File: src/rtl/pulse_period_ms.sv
// ---------------------------------------------------------------------------
// pulse_period_ms
//
// Measures the time between consecutive rising edges of an asynchronous
// pulse and reports it in whole milliseconds. A prescaler divides clk into
// 1 ms ticks, an elapsed counter accumulates ticks between edges, and a
// two-state FSM (ARM / MEASURE) captures the count on every edge after the
// first. Overflow beyond MAX_MS either clamps or wraps, selected by SATURATE.
//
// Parameters:
//   CYCLES_PER_MS  clk cycles per millisecond (>= 2)
//   MS_BITS        width of the ms output
//   MAX_MS         largest reportable value (< 2**MS_BITS)
//   SATURATE       1: clamp at MAX_MS, 0: wrap modulo MAX_MS+1
//
// Ports:
//   clk       in   single clock, rising edge
//   reset     in   synchronous, active-high reset
//   pulse_in  in   asynchronous pulse; rising edges delimit a period
//   latch     in   1 holds ms / valid / overflow
//   ms        out  last measured period in ms
//   valid     out  at least one full period has been measured
//   overflow  out  last period exceeded MAX_MS
// ---------------------------------------------------------------------------
module pulse_period_ms #(
    parameter int CYCLES_PER_MS = 50000,
    parameter int MS_BITS       = 11,
    parameter int MAX_MS        = 1999,
    parameter bit SATURATE      = 1'b1
) (
    input  logic               clk,
    input  logic               reset,
    input  logic               pulse_in,
    input  logic               latch,
    output logic [MS_BITS-1:0] ms,
    output logic               valid,
    output logic               overflow
);

    localparam int PW = (CYCLES_PER_MS > 2) ? $clog2(CYCLES_PER_MS) : 1;
    localparam logic [PW-1:0]      PRESC_LAST = PW'(CYCLES_PER_MS - 1);
    localparam logic [MS_BITS-1:0] MS_LAST    = MS_BITS'(MAX_MS);

    typedef enum logic {
        ARM,
        MEASURE
    } state_t;

    state_t             state;
    logic               sync1, sync2, sync3;
    logic [PW-1:0]      presc;
    logic [MS_BITS-1:0] elapsed;
    logic               ovf;
    logic [MS_BITS-1:0] res_ms;
    logic               res_valid;
    logic               res_ovf;

    logic               pulse_edge;
    logic               tick;
    logic [MS_BITS-1:0] elapsed_next;
    logic               ovf_next;

    // sync3 is one cycle behind sync2, so this is a one-cycle rising-edge strobe.
    assign pulse_edge = sync2 & ~sync3;
    assign tick       = (presc == PRESC_LAST);

    // Elapsed count after applying this cycle's tick. Used both for normal
    // counting and for the capture, so a tick coinciding with an edge lands
    // in the captured value and is not carried into the next period.
    always_comb begin
        // NOTE: defaults first so every path assigns every output; otherwise
        // a latch is inferred for the paths that leave them untouched.
        elapsed_next = elapsed;
        ovf_next     = ovf;
        if (tick) begin
            if (elapsed == MS_LAST) begin
                ovf_next     = 1'b1;
                elapsed_next = SATURATE ? MS_LAST : '0;
            end else begin
                elapsed_next = elapsed + MS_BITS'(1);
            end
        end
    end

    // NOTE: all state updates use non-blocking assignments so every register
    // samples the pre-edge values; blocking here would chain the synchronizer
    // stages into one and reorder reads against writes.
    always_ff @(posedge clk) begin
        if (reset) begin
            state     <= ARM;
            sync1     <= 1'b0;
            sync2     <= 1'b0;
            sync3     <= 1'b0;
            presc     <= '0;
            elapsed   <= '0;
            ovf       <= 1'b0;
            res_ms    <= '0;
            res_valid <= 1'b0;
            res_ovf   <= 1'b0;
            ms        <= '0;
            valid     <= 1'b0;
            overflow  <= 1'b0;
        end else begin
            sync1 <= pulse_in;
            sync2 <= sync1;
            sync3 <= sync2;

            // Measurement keeps running while latched; release shows the
            // most recent result.
            if (!latch) begin
                ms       <= res_ms;
                valid    <= res_valid;
                overflow <= res_ovf;
            end

            case (state)
                ARM: begin
                    // First edge only starts the clock; nothing is captured.
                    if (pulse_edge) begin
                        presc   <= '0;
                        elapsed <= '0;
                        ovf     <= 1'b0;
                        state   <= MEASURE;
                    end
                end
                MEASURE: begin
                    if (pulse_edge) begin
                        res_ms    <= elapsed_next;
                        res_ovf   <= ovf_next;
                        res_valid <= 1'b1;
                        presc     <= '0;
                        elapsed   <= '0;
                        ovf       <= 1'b0;
                    end else begin
                        presc   <= tick ? '0 : presc + PW'(1);
                        elapsed <= elapsed_next;
                        ovf     <= ovf_next;
                    end
                end
                default: state <= ARM;
            endcase
        end
    end

endmodule

File: config.mk
export PLATFORM = asap7
export DESIGN_NAME = pulse_period_ms
export DESIGN_NICKNAME = d
export VERILOG_FILES = /design/src/rtl/pulse_period_ms.sv
export SDC_FILE = /design/constraint.sdc
export NUM_CORES = 1
export LEC_CHECK = 0
export BUFFER_PORTS_ARGS = -buffer_cell BUFx2_ASAP7_75t_R
export CAP_MARGIN = 20
export CELL_PAD_IN_SITES_DETAIL_PLACEMENT = 1
export CELL_PAD_IN_SITES_GLOBAL_PLACEMENT = 2
export CORE_ASPECT_RATIO = 0.9
export CORE_MARGIN = 1
export CORE_UTILIZATION = 30
export CORNER = TC
export CTS_CLUSTER_DIAMETER = 15
export DETAILED_ROUTE_END_ITERATION = 12
export HOLD_SLACK_MARGIN = 12.0
export PLACE_DENSITY = 0.71
export SYNTH_ARGS = -nofsm -noshare
export SYNTH_HDL_FRONTEND = slang
export SYNTH_SLANG_ARGS = --single-unit
File: constraint.sdc
# times in ps, capacitances in fF
create_clock -name clk -period 674 [get_ports clk]
set_input_delay 33.7 -clock clk [delete_from_list [all_inputs] [get_ports clk]]
set_output_delay 33.7 -clock clk [all_outputs]
set_load 0.5 [all_outputs]
==> metrics.cfg, run 1 <==
[status]
status=finished, final reports clean

[synthesis]
syn_nets=346
synth_top_cell_by_area=DFFHQNx1
synthCells=342
synth_top_area_share_pct=39.1
synth-seq-cells=58
syn_area_per_cell_um2=0.127
ys_warn_count=1
synth_area_leaders=DFFHQNx1 (39%), INVx1 (5.0%), OA211x2 (4.6%), NAND2x1 (4.4%), AND2x2 (4.2%)
ys_types=34
synth_area_um2=43.3
yosysSeqAreaShare_pct=39.1

[sta]
hold_viol_final=0
setup_ws_ps=335
maxSlewViolCount=0
tns_ps=0
max-slew-margin-rel_pct=64.6
max_freq_mhz=2950
whs_ps=22.0
setup_violations=0
skew_ps=4.10
worstMarginPinSlew_ps=113
period_minus_slack_ps=339
rsz0062_at_grt=false
period_share_pct=50.3

[critical_path]
cp_slowest_stage_delay_ps=75
cp.arrival_ps=398
setup.worst_path.start=presc[0]$_SDFFE_PP0P_
path_class=reg -> reg
cp-start-kind=register
worstPathCellList=OR5x1 > OR4x2 > OR5x1 > OA211x2 > OA21x2
path_max_fanout=15
path_common_cell=OR5x1
worst_ep_required_time_ps=733
cp-end-kind=register
timing.rr.start=presc[0]$_SDFFE_PP0P_
cp_slowest_cell=DFFHQNx1

[placed_design]
globalplace.congestion=0.546
dp_cells=422
place_hpwl_um=595
place_area_um2=45.4
pre_cts_ws_ps=334
io_buffers=16

[power_and_ir_drop]
total_power_mw=0.218
power.density_mw_per_mm2=4550
vdd_drop_max_mv=1.20
p_leak_nw=43.2

[flow_run]
maxCapViolCount=0

[global_routing]
grt_pass1_vias=2777
grt_usage_pct=5.57
grt_max_degree=42
grt_overflow=0
grt_pass1_wl_um=1360

[clock_tree]
path_clk_slew_ps=21
tritoncts=built
clk_path_buf_depth=2
clock_sink_count=58
cts_resized=0
post-cts-setup-buffer-count=0
clk_latency_ps=63
root_buffer=BUFx4
cts-buffers-inserted=9
htreeDepth=3

[drt]
antenna_left=0
drc_errors=0
vias_per_cell=6.66
drt_iter0_markers=97
drt_wl_total_um=839
first_pass_iters=4
vias=2936
wl_per_cell_um=1.90

[floorplanning]
coreArea_um2=139
row_count=41
die_h_um=13.4
die_area_um2=196
io_pins=17
die_w_um=14.7
initial_core_util_pct=31.1

[cells_and_area]
drive_above_1_share_pct=30.6
final_cell_count_no_fill=441
final_common_cell=DFFHQNx1
num-nets-final=358
antenna_cells=0
layout_common_cells=DFFHQNx1 (58), INVx1 (49), NAND2x1 (22)
final_core_util_pct=34.3
finish.instance_area_um2=47.8
area_delta_synth_final_pct=10.5

[hold_path]
min_from=pulse_in
hold_class=in -> reg

Yosys cell counts, drive strengths merged:
master and number:
AND2 21, AND3 17, AND4 6, AND5 5, AO21 13, AO32 5
AO33 1, AOI21 6, AOI211 2, AOI22 1, AOI221 1, BUF 19
DFFHQN 58, INV 49, NAND2 22, NAND3 2, NOR2 9, NOR3 3
OA21 13, OA211 17, OA22 1, OA31 1, OAI21 12, OR2 7
OR3 18, OR4 17, OR5 6, XNOR2 6, XOR2 4
where the power goes:
part           switching, mW  internal (mW)
clock                 0.0420         0.0595
combinational        0.00664        0.00500
sequential           0.00161          0.103
repair_timing:
action / in CTS / in global routing
hold buffers: 3 / 0
setup endpoints to repair: 0 / 0
endpoints found under the hold margin: 4 / 0
critical path, delay by kind of cell, from the launching register on:
| kind | cells | cell delay, ps |
|---|---|---|
| AOI/OAI and AO/OA | 2 | 66 |
| DFF | 1 | 75 |
| and+or+nand+nor | 3 | 191 |
kinds of logic (layout without fill, tap and decap cells):
family | Yosys count | after routing | share of synthesized area, %
AOI/OAI and AO/OA | 73 | 73 | 19.3
xor gates and xnor gates | 10 | 10 | 3.74
buffers and inverters | 68 | 85 | 8.52
DFF | 58 | 58 | 39.1
and+or+nand+nor | 133 | 133 | 29.4
sequential cells by signal, indices dropped and copies added, names as in the netlist:
name	count
overflow	1
ovf	1
valid	1
res_valid	1
ms	11
presc	16
sync3	1
sync2	1
res_ovf	1
sync1	1
elapsed	11
res_ms	11
state	1
final cells by class:
type / instances / area (um2)
clock buffers: 13 / 1.97
clock inverters: 3 / 0.277
fillers: 798 / 91.4
inverters: 49 / 2.14
multi-input cells: 216 / 22.7
flip-flops and latches: 58 / 16.9
well taps: 82 / 2.39
repair buffers: 20 / 1.47
final timing paths:
path                            cells past startpoint                endpoint  slack [ps]
worst min-delay path                                4        sync1$_SDFF_PP0_          22
worst min register to register                      1        sync2$_SDFF_PP0_          50
worst max-delay path                                5  res_ms[6]$_SDFFE_PP0P_         335
worst max register to register                      5  res_ms[6]$_SDFFE_PP0P_         335
per-layer routing:
layer  vias up  wire length (um)  share of wire (%)  track usage, %
M2        1608               389                 46            13.2
M1        1212                 -                  -               -
M3          96               382                 46            10.1
M5           0                18                2.1            1.80
M4          20                49                5.8            2.22
M6           0                 0                  0               0
M7           -                 0                  0               0
Note: power is estimated with default switching activity, not from simulation.
==> run 2: changes to the inputs <==
==> constraint.sdc (replaced) <==
# times in ps, capacitances in fF
create_clock -name clk -period 355 [get_ports clk]
set_input_delay 17.75 -clock clk [delete_from_list [all_inputs] [get_ports clk]]
set_output_delay 17.75 -clock clk [all_outputs]
set_load 0.5 [all_outputs]
==> metrics.cfg, run 2 (synthesis gave the netlist of run 1 again) <==
[drt]
antenna_left=0  ; unchanged
vias_per_cell=6.81  ; +2.4%
first_pass_iters=4  ; unchanged
drt_iter0_markers=108  ; +11%
wl_per_cell_um=1.92  ; +0.67%
drc_errors=0  ; unchanged
drt-m2-wl_um=399  ; +2.6%
drt_wl_total_um=858  ; +2.3%
vias=3053  ; +4.0%
wl_m3_um=383  ; +0.26%
route.m4.wl_um=56  ; +14%

[power_and_ir_drop]
power.density_mw_per_mm2=7650  ; +68%
vdd_drop_max_mv=1.79  ; +50%
p_leak_nw=42.9  ; -0.69%
total_power_mw=0.365  ; +68%

[cells_and_area]
drive_above_1_share_pct=32.0  ; +1.3 points
largest_register_ffs=16  ; unchanged
multiInputGateArea_um2=22.7  ; unchanged
final_common_cell=DFFHQNx1
layout_common_cells=DFFHQNx1 (58), INVx1 (49), NAND2x1 (22), BUFx2 (22), AND2x2 (21)
final_cell_count_no_fill=448  ; +1.6%
top_register=presc
antenna_cells=0  ; unchanged
regArea_um2=16.9  ; unchanged
num-nets-final=365  ; +2.0%
final_core_util_pct=34.3  ; -0.073 points
fillers=799  ; +0.13%
area_delta_synth_final_pct=10.3

[global_routing]
grt_usage_pct=5.70  ; +0.13 points
grt_overflow=0  ; unchanged
grt_pass1_wl_um=1390  ; +2.4%
grt_pass1_vias=2809  ; +1.2%
grt_max_degree=33  ; -21%

[floorplanning]
initial_core_util_pct=31.1  ; unchanged
die_h_um=13.4  ; unchanged
die_w_um=14.7  ; unchanged
row_count=41  ; unchanged
coreArea_um2=139  ; unchanged
die_area_um2=196  ; unchanged
io_pins=17  ; unchanged

[critical_path]
cp_num_buf_inv=0  ; unchanged
cp_slowest_cell=OR4x2
cp-end-kind=register
r2r_setup_slack_ps=26  ; -309 ps
path_max_fanout=15  ; unchanged
worstPathCellList=OR5x1 > OR4x2 > OR3x1 > OAI21x1 > AND4x1
r2r.worst_path.cells=5  ; unchanged
worst_ep_required_time_ps=406  ; -327 ps
cp.arrival_ps=380  ; -18 ps
path_delay_family=simple AND/OR/NAND/NOR gates
r2r_end=elapsed[8]$_SDFFE_PP0P_
timing.rr.start=presc[2]$_SDFFE_PP0P_
cp-start-kind=register
path_class=reg -> reg
cp_slowest_stage_delay_ps=73  ; -3 ps

[sta]
rsz0062_at_grt=false
worstMarginPinSlew_ps=114  ; +0.967 ps
maxSlewViolCount=0  ; unchanged
period_minus_slack_ps=329  ; -10.5 ps
hold_viol_final=0  ; unchanged
max_freq_mhz=3040  ; +3.2%
setup_violations=0  ; unchanged
max-slew-margin-rel_pct=64.3  ; -0.30 points
skew_ps=4.62  ; +0.526 ps
tns_ps=0  ; unchanged
period_share_pct=92.6  ; +42 points
setup_ws_ps=26.2  ; -309 ps

[hold_path]
hold_depth=5  ; +1
min_from=pulse_in
min_to=sync1$_SDFF_PP0_
hold_class=in -> reg

[clock_tree]
tritoncts=built
clk_latency_ps=64  ; +2 ps
htreeDepth=3  ; unchanged
root_buffer=BUFx4
path_clk_slew_ps=23  ; about the same
cts-buffers-inserted=9  ; unchanged
clk_path_buf_depth=2  ; unchanged
clock_sink_count=58  ; unchanged
cts_resized=0  ; unchanged

[placed_design]
dp_cells=426  ; +0.95%
io_buffers=16  ; unchanged
globalplace.congestion=0.552  ; +1.1%
place_hpwl_um=611  ; +2.6%
pre_cts_ws_ps=26.9  ; -307 ps

[flow_run]
maxCapViolCount=0  ; unchanged

[status]
status=finished, final reports clean

run 2: worst min-delay path, cell delays in order:
cell and delay, ps:
BUFx2 15, BUFx2 17, BUFx2 17, AND2x2 17, BUFx2 17
run 2: final cells by class:
class / count / area share (%)
multi-input cells: 216 / 47.5
clock inverters: 7 / 1.37
repair buffers: 27 / 4.28
inverters: 49 / 4.49
clock buffers: 9 / 1.92
well taps: 82 / 5.01
flip-flops and latches: 58 / 35.4
run 2: routing by layer:
metal  share of wire (%)  GRT usage [%]
M2                    47           13.7
M4                   6.5           2.51
M5                   2.2           1.77
M3                    45           10.1
M6                     0              0
M7                     0              0
run 2: how the worst max path moves through the flow:
| stage | start | end | slack, ps | depth (start not counted) |
|---|---|---|---|---|
| 6_report | presc[2]$_SDFFE_PP0P_ | elapsed[8]$_SDFFE_PP0P_ | 26 | 5 |
| 5_1_grt | presc[2]$_SDFFE_PP0P_ | res_ms[6]$_SDFFE_PP0P_ | 19 | 5 |
| 4_1_cts | presc[2]$_SDFFE_PP0P_ | res_ms[6]$_SDFFE_PP0P_ | 29 | 5 |
| 3_5_place_dp | presc[2]$_SDFFE_PP0P_ | elapsed[8]$_SDFFE_PP0P_ | 27 | 5 |
| 3_3_place_gp | presc[2]$_SDFFE_PP0P_ | elapsed[8]$_SDFFE_PP0P_ | 30 | 5 |
| 2_1_floorplan | presc[0]$_SDFFE_PP0P_ | elapsed[9]$_SDFFE_PP0P_ | 48 | 7 |
run 2: metrics by stage:
step	area (um2)	hold slack, ps
final	47.7	21.6
after global routing	47.7	18.7
after CTS	47.7	19.5
after detailed placement	45.7	41.0
after global placement	45.7	40.9
after floorplan	43.3	23.8
run 2: what timing repair did:
action,CTS,global route
hold buffers,6,0
hold endpoints to repair,8,0
setup buffers,0,0
run 2: power by group:
part	internal, mW	switching, mW	total [mW]
Clock	0.0564	0.0868	0.143
Combinational	0.0106	0.0139	0.0245
Sequential	0.195	0.00219	0.198
